Note: the PDK is modified. The flow below ran on IHP SG13G2 with a modified .lib file, in which the cells' delays, pin capacitances and power were randomly rescaled. The results are therefore not those of the original IHP SG13G2. The other PDK files (.lef, .gds, wire RC) are unchanged.

[src/rtl/demux_ctrl_pkg.sv]
// Shared constants and types for the demux_ctrl one-entry routing buffer.
package demux_ctrl_pkg;

  localparam int N_OUT = 4;
  localparam int SEL_W = 2;
  localparam logic [7:0] DROP_SAT = 8'hFF;

  typedef enum logic {
    EMPTY = 1'b0,
    FULL  = 1'b1
  } state_t;

endpackage

[src/rtl/demux_ctrl_rr_pick.sv]
// Round-robin search: first enabled output strictly after rr_ptr, wrapping.
module rr_pick
  import demux_ctrl_pkg::*;
(
  input  logic [N_OUT-1:0] en,
  input  logic [SEL_W-1:0] rr_ptr,
  output logic [SEL_W-1:0] grant,
  output logic             any_en
);

  logic [SEL_W-1:0] idx;

  // Walk offsets from farthest to nearest so the nearest enabled index wins.
  always_comb begin
    grant  = rr_ptr;
    any_en = |en;
    idx    = '0;
    for (int k = N_OUT; k >= 1; k--) begin
      idx = rr_ptr + SEL_W'(k);
      if (en[idx]) grant = idx;
    end
  end

endmodule

[src/rtl/demux_ctrl.sv]
// One-entry demux buffer: routes each accepted beat to a directed or
// round-robin output, dropping beats whose target output is disabled.
module demux_ctrl
  import demux_ctrl_pkg::*;
#(
  parameter int DATA_W = 8
) (
  input  logic              clk,
  input  logic              rst_n,
  input  logic              mode,
  input  logic [N_OUT-1:0]  en,
  input  logic              in_valid,
  output logic              in_ready,
  input  logic [DATA_W-1:0] in_data,
  input  logic [SEL_W-1:0]  in_dest,
  output logic [N_OUT-1:0]  out_valid,
  input  logic [N_OUT-1:0]  out_ready,
  output logic [DATA_W-1:0] out_data,
  output logic [SEL_W-1:0]  s,
  output logic [7:0]        drop_cnt
);

  // Handshake: upstream beat transfers when in_valid & in_ready; the held
  // beat transfers when out_valid[s] & out_ready[s]. Other out_ready bits
  // are ignored.

  state_t            state_q, state_d;
  logic [SEL_W-1:0]  s_q, s_d;
  logic [SEL_W-1:0]  rr_q, rr_d;
  logic [DATA_W-1:0] data_q, data_d;
  logic [7:0]        drop_q, drop_d;
  logic [SEL_W-1:0]  grant;
  logic [SEL_W-1:0]  target;
  logic              any_en;
  logic              accept;
  logic              rel_beat;
  logic              keep;

  rr_pick u_rr_pick (
    .en     (en),
    .rr_ptr (rr_q),
    .grant  (grant),
    .any_en (any_en)
  );

  assign in_ready = (state_q == EMPTY) | out_ready[s_q];

  always_comb begin
    state_d  = state_q;
    s_d      = s_q;
    rr_d     = rr_q;
    data_d   = data_q;
    drop_d   = drop_q;
    accept   = in_valid & in_ready;
    rel_beat = (state_q == FULL) & out_ready[s_q];
    target   = mode ? grant : in_dest;
    keep     = accept & (mode ? any_en : en[in_dest]);

    if (keep) begin
      state_d = FULL;
      s_d     = target;
      rr_d    = target;
      data_d  = in_data;
    end else begin
      if (rel_beat) state_d = EMPTY;
      if (accept && (drop_q != DROP_SAT)) drop_d = drop_q + 8'd1;
    end
  end

  always_ff @(posedge clk) begin
    if (!rst_n) begin
      state_q <= EMPTY;
      s_q     <= '0;
      rr_q    <= '1;
      data_q  <= '0;
      drop_q  <= '0;
    end else begin
      state_q <= state_d;
      s_q     <= s_d;
      rr_q    <= rr_d;
      data_q  <= data_d;
      drop_q  <= drop_d;
    end
  end

  always_comb begin
    out_valid = '0;
    for (int i = 0; i < N_OUT; i++)
      out_valid[i] = (state_q == FULL) && (s_q == SEL_W'(i));
  end

  assign out_data = data_q;
  assign s        = s_q;
  assign drop_cnt = drop_q;

endmodule

[config.mk]
export PLATFORM = ihp-sg13g2
export DESIGN_NAME = demux_ctrl
export DESIGN_NICKNAME = d
export VERILOG_FILES = /design/src/rtl/demux_ctrl_pkg.sv /design/src/rtl/demux_ctrl_rr_pick.sv /design/src/rtl/demux_ctrl.sv
export SDC_FILE = /design/constraint.sdc
export NUM_CORES = 1
export LEC_CHECK = 0
export ABC_AREA = 1
export BUFFER_PORTS_ARGS = -buffer_cell sg13g2_buf_1
export CAP_MARGIN = 20
export CORE_UTILIZATION = 53
export CTS_BUF_LIST = sg13g2_buf_4
export CTS_CLUSTER_SIZE = 8
export DETAILED_ROUTE_END_ITERATION = 10
export GPL_ROUTABILITY_DRIVEN = 0
export LIB_FILES = /design/modified/sg13g2_stdcell_typ_1p20V_25C.lib
export PLACE_DENSITY = 0.93
export SYNTH_ARGS = -nofsm -noshare
export SYNTH_HDL_FRONTEND = slang
export SYNTH_SLANG_ARGS = --single-unit
[constraint.sdc]
create_clock -name clk -period 0.8 [get_ports clk]
set_input_delay 0.12 -clock clk [delete_from_list [all_inputs] [get_ports clk]]
set_output_delay 0.12 -clock clk [all_outputs]
set_load 0.02 [all_outputs]
[ihp-sg13g2_excerpts/config.mk]
# From ihp-sg13g2/config.mk (excerpt)
# A value set with ?= is a default, which the design's own settings replace.
export DONT_USE_CELLS += \
sg13g2_lgcp_1 \
sg13g2_sighold \
sg13g2_slgcp_1 \
sg13g2_dfrbp_2
export IO_PLACER_V ?= Metal2
export IO_PLACER_H ?= Metal3
export MIN_ROUTING_LAYER    ?= Metal2
export MAX_ROUTING_LAYER    ?= Metal5
[ihp-sg13g2_excerpts/tech.lef]
# From ihp-sg13g2/lef/sg13g2_tech.lef (excerpt)
LAYER Metal2
  TYPE ROUTING ;
  DIRECTION VERTICAL ;
  PITCH 0.48 ;
  WIDTH 0.20 ;
END Metal2
LAYER Metal3
  TYPE ROUTING ;
  DIRECTION HORIZONTAL ;
  PITCH 0.42 ;
  WIDTH 0.20 ;
END Metal3
LAYER Metal4
  TYPE ROUTING ;
  DIRECTION VERTICAL ;
  PITCH 0.48 ;
  WIDTH 0.20 ;
END Metal4
LAYER Metal5
  TYPE ROUTING ;
  DIRECTION HORIZONTAL ;
  PITCH 0.42 ;
  WIDTH 0.20 ;
END Metal5
# From ihp-sg13g2/lef/sg13g2_stdcell.lef (excerpt)
SITE CoreSite
  CLASS CORE ;
  SIZE 0.48 BY 3.78 ;
END CoreSite
[ihp-sg13g2_excerpts/setRC.tcl]
# From ihp-sg13g2/setRC.tcl (excerpt)
# Resistance in kohm and capacitance in pF, per um of wire. Final timing uses extracted values instead.
set_layer_rc -layer Metal2 -resistance 2.53519E-03 -capacitance 1.69121E-04
set_layer_rc -layer Metal3 -resistance 1.54329E-03 -capacitance 1.82832E-04
set_layer_rc -layer Metal4 -resistance 6.31424E-04 -capacitance 1.66454E-04
set_layer_rc -layer Metal5 -resistance 6.84051E-04 -capacitance 8.57431E-05
set_wire_rc -signal -resistance 2.07259E-03 -capacitance 1.73072E-04
set_wire_rc -clock -resistance 2.48603E-03 -capacitance 1.44812E-04
[ihp-sg13g2_excerpts/modified/cells.lib]
/* Modified .lib (not the original IHP SG13G2 values) */
/* An excerpt, not the whole library; the values are the modified ones that the flow read. Cells:
   for some kinds of gate, the type with the most total area after synthesis. Some cells of the
   worst setup path after layout are included. Some of that path's arcs have their delay table, with
   only the index points near the path's slews and loads. The other tables are samples, cut to their
   first index points. Other cells, attributes and tables are omitted. */
/* /design/modified/sg13g2_stdcell_typ_1p20V_25C.lib (modified) */
library (sg13g2_stdcell_typ_1p20V_25C) {
  delay_model : table_lookup;
  capacitive_load_unit (1,pf);
  leakage_power_unit : "1pW";
  time_unit : "1ns";
  voltage_unit : "1V";
  nom_voltage : 1.2;
  power_lut_template (POWER_7x7ds1) {
    variable_1 : input_transition_time;
    variable_2 : total_output_net_capacitance;
  }
  lu_table_template (TIMING_DELAY_7x7ds1) {
    variable_1 : input_net_transition;
    variable_2 : total_output_net_capacitance;
  }
  power_lut_template (passive_POWER_7x1ds1) {
    variable_1 : input_transition_time;
  }
  cell (sg13g2_a21oi_1) {
    area : 9.072;
    cell_leakage_power : 187.742;
    pin (Y) {
      direction : "output";
      function : "!((A1*A2)+B1)";
      timing () {
        related_pin : "A1";
        timing_sense : negative_unate;
        timing_type : combinational;
        cell_rise (TIMING_DELAY_7x7ds1) {
          index_1 ("0.0186, 0.0966");
          index_2 ("0.001, 0.0234");
          values ( \
            "0.0384664, 0.146536", \
            "0.0595712, 0.173153" \
          );
        }
      }
    }
    pin (A1) {
      direction : "input";
      capacitance : 0.00310434;
    }
    pin (A2) {
      direction : "input";
      capacitance : 0.00314097;
    }
    pin (B1) {
      direction : "input";
      capacitance : 0.00296464;
    }
  }
  cell (sg13g2_and3_1) {
    area : 12.7008;
    cell_leakage_power : 266.925;
    pin (X) {
      direction : "output";
      function : "(A*B*C)";
      timing () {
        related_pin : "A";
        timing_sense : positive_unate;
        timing_type : combinational;
        cell_rise (TIMING_DELAY_7x7ds1) {
          index_1 ("0.0186, 0.0966, 0.174");
          index_2 ("0.001, 0.0234");
          values ( \
            "0.0620313, 0.114201", \
            "0.083973, 0.136494", \
            "0.0999458, 0.153526" \
          );
        }
      }
    }
    pin (A) {
      direction : "input";
      capacitance : 0.00240893;
    }
    pin (B) {
      direction : "input";
      capacitance : 0.00238869;
    }
    pin (C) {
      direction : "input";
      capacitance : 0.00239636;
    }
  }
  cell (sg13g2_buf_1) {
    area : 7.2576;
    pin (X) {
      direction : "output";
      function : "A";
      timing () {
        related_pin : "A";
        timing_sense : positive_unate;
        timing_type : combinational;
        cell_rise (TIMING_DELAY_7x7ds1) {
          index_1 ("0.0186, 0.0966, 0.174");
          index_2 ("0.0234, 0.039, 0.0648");
          values ( \
            "0.0807205, 0.111224, 0.161573", \
            "0.10446, 0.135012, 0.185283", \
            "0.119545, 0.15004, 0.200395" \
          );
        }
      }
    }
    pin (A) {
      direction : "input";
      capacitance : 0.00210495;
    }
  }
  cell (sg13g2_buf_8) {
    area : 23.5872;
    cell_leakage_power : 1863.34;
    pin (X) {
      direction : "output";
      function : "A";
    }
    pin (A) {
      direction : "input";
      capacitance : 0.00796618;
    }
  }
  cell (sg13g2_dfrbpq_1) {
    area : 48.9888;
    cell_leakage_power : 1434.55;
    pin (Q) {
      direction : "output";
      function : "IQ";
      timing () {
        related_pin : "CLK";
        timing_sense : non_unate;
        timing_type : rising_edge;
        cell_rise (TIMING_DELAY_7x7ds1) {
          index_1 ("0.0186, 0.0966");
          index_2 ("0.0234, 0.039, 0.0648");
          values ( \
            "0.11964, 0.143031, 0.181841", \
            "0.140239, 0.163692, 0.202309" \
          );
        }
      }
    }
    pin (CLK) {
      direction : "input";
      capacitance : 0.00376676;
      internal_power () {
        rise_power (passive_POWER_7x1ds1) {
          index_1 ("0.0186, 0.0966, 0.174");
          values ( \
            "0.0153551, 0.0148181, 0.0148548" \
          );
        }
      }
    }
    pin (D) {
      direction : "input";
      capacitance : 0.00193068;
    }
    pin (RESET_B) {
      direction : "input";
      capacitance : 0.00691786;
    }
    ff (IQ,IQN) {
      clear : "RESET_B'";
      clocked_on : "CLK";
      next_state : "D";
    }
  }
  cell (sg13g2_inv_1) {
    area : 5.4432;
    cell_leakage_power : 117.816;
    pin (Y) {
      direction : "output";
      function : "!(A)";
      timing () {
        related_pin : "A";
        timing_sense : negative_unate;
        timing_type : combinational;
        cell_fall (TIMING_DELAY_7x7ds1) {
          index_1 ("0.0186, 0.0966");
          index_2 ("0.001, 0.0234");
          values ( \
            "0.0133221, 0.0483393", \
            "0.0265884, 0.0789595" \
          );
        }
      }
    }
    pin (A) {
      direction : "input";
      capacitance : 0.00275275;
    }
  }
  cell (sg13g2_nand2_1) {
    area : 7.2576;
    cell_leakage_power : 151.117;
    pin (Y) {
      direction : "output";
      function : "!(A*B)";
      timing () {
        related_pin : "B";
        timing_sense : negative_unate;
        timing_type : combinational;
        cell_fall (TIMING_DELAY_7x7ds1) {
          index_1 ("0.0186, 0.0966");
          index_2 ("0.001, 0.0234");
          values ( \
            "0.0227896, 0.0833138", \
            "0.0388014, 0.107289" \
          );
        }
      }
      internal_power () {
        related_pin : "B";
        rise_power (POWER_7x7ds1) {
          index_1 ("0.0186, 0.0966");
          index_2 ("0.001, 0.0234");
          values ( \
            "0.00187979, 0.00202197", \
            "0.00173278, 0.00189078" \
          );
        }
      }
    }
    pin (A) {
      direction : "input";
      capacitance : 0.00372285;
    }
    pin (B) {
      direction : "input";
      capacitance : 0.00384177;
    }
  }
  cell (sg13g2_nor2_1) {
    area : 7.2576;
    cell_leakage_power : 242.966;
    pin (Y) {
      direction : "output";
      function : "!(A+B)";
      internal_power () {
        related_pin : "B";
        rise_power (POWER_7x7ds1) {
          index_1 ("0.0186, 0.0966, 0.174");
          index_2 ("0.001, 0.0234");
          values ( \
            "0.00214703, 0.00254861", \
            "0.00206685, 0.00230515", \
            "0.00221496, 0.00228389" \
          );
        }
      }
    }
    pin (A) {
      direction : "input";
      capacitance : 0.003588;
    }
    pin (B) {
      direction : "input";
      capacitance : 0.00344449;
    }
  }
  cell (sg13g2_nor2b_1) {
    area : 9.072;
    pin (Y) {
      direction : "output";
      function : "!(A+!B_N)";
      timing () {
        related_pin : "A";
        timing_sense : negative_unate;
        timing_type : combinational;
        cell_rise (TIMING_DELAY_7x7ds1) {
          index_1 ("0.0186, 0.0966, 0.174");
          index_2 ("0.001, 0.0234, 0.039");
          values ( \
            "0.0229593, 0.109257, 0.167866", \
            "0.0378652, 0.132184, 0.190868", \
            "0.0459006, 0.153921, 0.213531" \
          );
        }
      }
    }
    pin (A) {
      direction : "input";
      capacitance : 0.00344971;
    }
    pin (B_N) {
      direction : "input";
      capacitance : 0.0026738;
    }
  }
  cell (sg13g2_o21ai_1) {
    area : 9.072;
    cell_leakage_power : 197.558;
    pin (Y) {
      direction : "output";
      function : "!((A1+A2)*B1)";
      timing () {
        related_pin : "A1";
        timing_sense : negative_unate;
        timing_type : combinational;
        cell_rise (TIMING_DELAY_7x7ds1) {
          index_1 ("0.0186, 0.0966");
          index_2 ("0.001, 0.0234, 0.039");
          values ( \
            "0.0454522, 0.152066, 0.225069", \
            "0.0648368, 0.174102, 0.247297" \
          );
        }
      }
    }
    pin (A1) {
      direction : "input";
      capacitance : 0.00411329;
    }
    pin (A2) {
      direction : "input";
      capacitance : 0.00407553;
    }
    pin (B1) {
      direction : "input";
      capacitance : 0.00391575;
    }
  }
  cell (sg13g2_tiehi) {
    area : 7.2576;
    cell_leakage_power : 94.6477;
    pin (L_HI) {
      direction : "output";
      function : "1";
    }
  }
  cell (sg13g2_xnor2_1) {
    area : 14.5152;
    cell_leakage_power : 264.883;
    pin (Y) {
      direction : "output";
      function : "!(A^B)";
      timing () {
        related_pin : "A";
        timing_sense : non_unate;
        timing_type : combinational;
        cell_rise (TIMING_DELAY_7x7ds1) {
          index_1 ("0.0186, 0.0966, 0.174");
          index_2 ("0.001, 0.0234, 0.039");
          values ( \
            "0.0440608, 0.150996, 0.223841", \
            "0.0663696, 0.177052, 0.250192", \
            "0.0802282, 0.199557, 0.273329" \
          );
        }
      }
    }
    pin (A) {
      direction : "input";
      capacitance : 0.00522826;
    }
    pin (B) {
      direction : "input";
      capacitance : 0.00473213;
    }
  }
}
Results with the modified .lib:
The excerpt's cells in the synthesized netlist:

Cells by type
* dfrbpq_1: number 21, area of all instances 1028.8 µm²
* nand2_1: number 26, area of all instances 188.7 µm²
* nor2_1: number 25, area of all instances 181.4 µm²
* a21oi_1: number 15, area of all instances 136.1 µm²
* inv_1: number 22, area of all instances 119.8 µm²
* o21ai_1: number 12, area of all instances 108.9 µm²
* nor2b_1: number 8, area of all instances 72.6 µm²
* buf_8: number 2, area of all instances 47.2 µm²
* xnor2_1: number 1, area of all instances 14.5 µm²
* and3_1: number 1, area of all instances 12.7 µm²
* buf_1: number 1, area of all instances 7.3 µm²
* tiehi: number 1, area of all instances 7.3 µm²
* types not in the excerpt (11): number 40, area of all instances 395.5 µm²
* total: number 175, area of all instances 2320.6 µm²

Slew, load and delay along the final worst setup path:

Loads are pin plus wire capacitance. Wire resistance can move a delay away from a plain table lookup.

* path kind: register -> register
* launch clock arrival: 0.1286 ns

Arc by arc
* dfrbpq_1: arc CLK->Q, transitions rise->rise, wire delay to the input 0.0000 ns, input slew 0.0333 ns, fanout 7, load 0.0416 pF, arc delay 0.1504 ns
* inv_4: arc A->Y, transitions rise->fall, wire delay to the input 0.0007 ns, input slew 0.0937 ns, fanout 4, load 0.0178 pF, arc delay 0.0313 ns
* nand3_1: arc A->Y, transitions fall->rise, wire delay to the input 0.0002 ns, input slew 0.0209 ns, fanout 1, load 0.0054 pF, arc delay 0.0253 ns
* nand2_1: arc B->Y, transitions rise->fall, wire delay to the input 0.0000 ns, input slew 0.0304 ns, fanout 1, load 0.0037 pF, arc delay 0.0327 ns
* nor2b_1: arc A->Y, transitions fall->rise, wire delay to the input 0.0000 ns, input slew 0.0223 ns, fanout 1, load 0.0083 pF, arc delay 0.0517 ns
* nand2_2: arc A->Y, transitions rise->fall, wire delay to the input 0.0000 ns, input slew 0.0545 ns, fanout 3, load 0.0179 pF, arc delay 0.0506 ns
* nand2_2: arc A->Y, transitions fall->rise, wire delay to the input 0.0002 ns, input slew 0.0442 ns, fanout 2, load 0.0114 pF, arc delay 0.0281 ns
* inv_1: arc A->Y, transitions rise->fall, wire delay to the input 0.0001 ns, input slew 0.0243 ns, fanout 1, load 0.0074 pF, arc delay 0.0247 ns
* nand2_2: arc A->Y, transitions fall->rise, wire delay to the input 0.0000 ns, input slew 0.0195 ns, fanout 5, load 0.0181 pF, arc delay 0.0295 ns
* buf_1: arc A->X, transitions rise->rise, wire delay to the input 0.0001 ns, input slew 0.0334 ns, fanout 6, load 0.0313 pF, arc delay 0.1004 ns
* nand2_1: arc A->Y, transitions rise->fall, wire delay to the input 0.0002 ns, input slew 0.0932 ns, fanout 1, load 0.0032 pF, arc delay 0.0411 ns
* nor2b_1: arc B_N->Y, transitions fall->fall, wire delay to the input 0.0000 ns, input slew 0.0286 ns, fanout 1, load 0.0068 pF, arc delay 0.0502 ns
* nor2b_1: arc A->Y, transitions fall->rise, wire delay to the input 0.0001 ns, input slew 0.0221 ns, fanout 1, load 0.0054 pF, arc delay 0.0408 ns

* data arrival time: 0.7871 ns
* data required time: 0.8652 ns
* path slack: 0.0781 ns

Results with the modified .lib:
==> flow_metrics.tcl <==
set metrics [dict create \
    status "finished clean" \
    ys_ff_latch 21 \
    hold_path_class "in2reg" \
    stdcell_count 249 \
    power_uw 3299 \
    start_util_pct 54.92 \
    clkLatencyLatePin_ps 130 \
    synth_compound_area_share_pct 10.56 \
    clockRootBuffer "buf_4" \
    timing_hold_violations_final 0 \
    areaGrowthSynthToFinish_pct 24.32 \
    fin_crit_ps 721.9 \
    grt_pass1_wl_um 7603 \
    required_ps 870 \
    path_cells "inv_4 -> nand3_1 -> nand2_1 -> nor2b_1 -> nand2_2 -> nand2_2 -> inv_1 -> nand2_2 -> buf_1 -> nand2_1 -> nor2b_1 -> nor2b_1" \
    diodes 0 \
    syn_area_per_cell_um2 13.26 \
    timing.rr.end "s[0]" \
    clk_path_buf_depth 2 \
    vias 1215 \
    synth_comb_area_leader "simple AND/OR/NAND/NOR gates" \
    vias_per_cell 4.880 \
    cts_buffers 5 \
    skew_ps 2.274 \
    slew_headroom_pct 94.53 \
    wl_metal2_um 2565 \
    ant_nets 0 \
    max_freq_ghz 1.385 \
    tritoncts "built" \
    io_buffers 44 \
    synthXorXnorAreaFrac_pct 1.251 \
    worstPathArrival_ps 790 \
    rsz0062_at_grt "false" \
    drcViolationCount 0 \
    netlist_instances 175 \
    dp.final_hpwl_um 3597 \
    die_y_um 101.2 \
    cts_num_sinks 21 \
    leakage_uw 0.1879 \
    crit_slowest_cell "dfrbpq_1" \
    core_area_um2 4226 \
    switchingPower_uw 576.1 \
    htree_levels 2 \
    totalWireLength_um 4428 \
    overflow 0 \
    drv_slew 0 \
    holdCritStartpoint "in_data[7]" \
    synth_area_um2 2321 \
    muxShareOfSynthArea_pct 0 \
    postCtsSetupBuffers 0 \
    ys_types 23 \
    vdd_drop_max_v 0.005976 \
    power_density_nw_per_um2 1143 \
    max_stage_delay_ps 150 \
    yosys.area_share.simple_pct 34.09 \
    num_rows 17 \
    worstMarginPinSlew_ps 137.0 \
    yosys_warnings 1 \
    fillers 213 \
    drt-wirelength-per-cell_um 17.78 \
    dp_cells 241 \
    drt_pass1_iterations 4 \
    wl_metal3_um 1799 \
    reg2reg_slack_ps 80 \
    whs_endpoint "out_data[7]" \
    clkTransAtPathRegs_ps 40 \
    nets 270 \
    reg2regPathDepth 12 \
    tns_ps 0 \
    swShare_pct 17.46 \
    crit_type "reg2reg" \
    reg2reg_from "s[0]" \
    die_area_um2 10240 \
    nWellTaps 0 \
    grt_use_total_pct 6.429 \
    intPower_uw 2722 \
    antenna_found_initial 0 \
    first_global_vias 1223 \
    drt_iter0_drc 79 \
    min_delay_path_depth 3 \
    drive_above_1_share_pct 11.24 \
    clkPwrFrac_pct 23.5 \
    wl_metal4_um 63 \
    yosysSeqAreaShare_pct 44.33 \
    ioPinCount 45 \
    drv_fanout 0 \
    crit_fanout 7 \
    grt_start_max_net_pins 9 \
    worstSetupStartpointType "register" \
    max_cap_violations 0 \
    whs_ps 124.2 \
    setup.worst_path.end_class "register" \
    crit_buf_inv 3 \
    finalCritPeriodShare_pct 90.24 \
    comb_power_share_pct 12.4 \
    power_frac_seq_pct 64.1 \
    path_delay_family "simple AND/OR/NAND/NOR gates" \
    finalSetupViolCount 0 \
    die_width_um 101.2 \
]
## worst max-delay path by stage
stage | from | cells past startpoint | end
2_1_floorplan | s[1] | 9 | drop_cnt[4]
3_3_place_gp | in_dest[0] | 11 | drop_cnt[4]
3_5_place_dp | in_dest[0] | 11 | drop_cnt[5]
4_1_cts | s[0] | 12 | s[0]
5_1_grt | rr_q[0] | 12 | s[0]
6_report | s[0] | 12 | s[0]
## state kept, by name, summed over array words and instances (netlist names)
| register | flops |
|---|---|
| rr_q | 2 |
| out_data | 8 |
| state_q | 1 |
| drop_cnt | 8 |
| s | 2 |
## layer usage
metal	share of wire, %	global-route usage [%]
Metal4	1.4	0
Metal3	41	8.953
Metal2	58	18.05
Metal5	0	0
## repair_timing
item	4_1_cts	5_1_grt
endpoints found under the setup margin	0	3
hold buffers	0	0
gates resized for setup	0	1
endpoints found under the hold margin	0	0
## cells in the final DEF, fill, tap and decap left out
cell and n:
a21oi_1 15, o21ai_1 12, dfrbpq_1 21, nor2_1 25, nor3_1 10, nor2b_2 1
nor2_2 6, inv_1 22, and3_1 1, inv_4 2, and2_1 1, buf_2 2
inv_2 2, nand2_1 26, nand2_2 7, nor2b_1 8, nand2b_1 1, buf_4 8
xor2_1 1, tiehi 21, xnor2_1 1, nand3_1 8, buf_1 48
## power by group through the flow
stage          clock network [µW]  registers [µW]  logic (µW)
5_1_grt                       832            2120         460
3_5_place_dp                    0            2130         404
4_1_cts                       785            2110         408
2_1_floorplan                   0            2150         278
6_report                      775            2110         410
3_3_place_gp                    0            2130         395
## layout make-up
class	count	area, µm²	area share [%]
Inverter	26	156.0	5.409
Sequential cell	21	1029	35.66
Tie cell	21	152.4	5.283
Clock buffer	8	116.1	4.025
Multi-Input combinational cell	123	1065	36.92
Timing Repair Buffer	50	366.5	12.70
## cell usage after synthesis (all sizes together)
| cell type | count | area [µm²] |
|---|---|---|
| a21oi | 15 | 136.1 |
| and2 | 1 | 9.072 |
| and3 | 1 | 12.70 |
| buf | 4 | 63.50 |
| dfrbpq | 21 | 1029 |
| inv | 26 | 156.0 |
| nand2 | 33 | 264.9 |
| nand2b | 1 | 9.072 |
| nand3 | 8 | 72.58 |
| nor2 | 31 | 246.8 |
| nor2b | 9 | 85.28 |
| nor3 | 10 | 90.72 |
| o21ai | 12 | 108.9 |
| tiehi | 1 | 7.258 |
| xnor2 | 1 | 14.52 |
| xor2 | 1 | 14.52 |
## kinds of logic after synthesis
family / after synthesis
simple gates: 94
other cells: 1
flops: 21
buf+inv: 30
xor+xnor: 2
compound gates: 27
## per-stage QoR
step / utilization [%] / worst slack [ps] / cell area, µm²
2_1_floorplan: - / 148.8 / 2466
3_3_place_gp: 65.48 / 89.72 / 2767
3_5_place_dp: 65.48 / 61.85 / 2767
4_1_cts: 68.23 / 73.90 / 2883
5_1_grt: 68.27 / 23.44 / 2885
6_report: 68.27 / 78.11 / 2885
## tightest hold or removal path, cell delays in order
cell,delay [ps]
buf_1,40
o21ai_1,60
a21oi_1,20
Note: power is estimated with default switching activity, not from simulation.
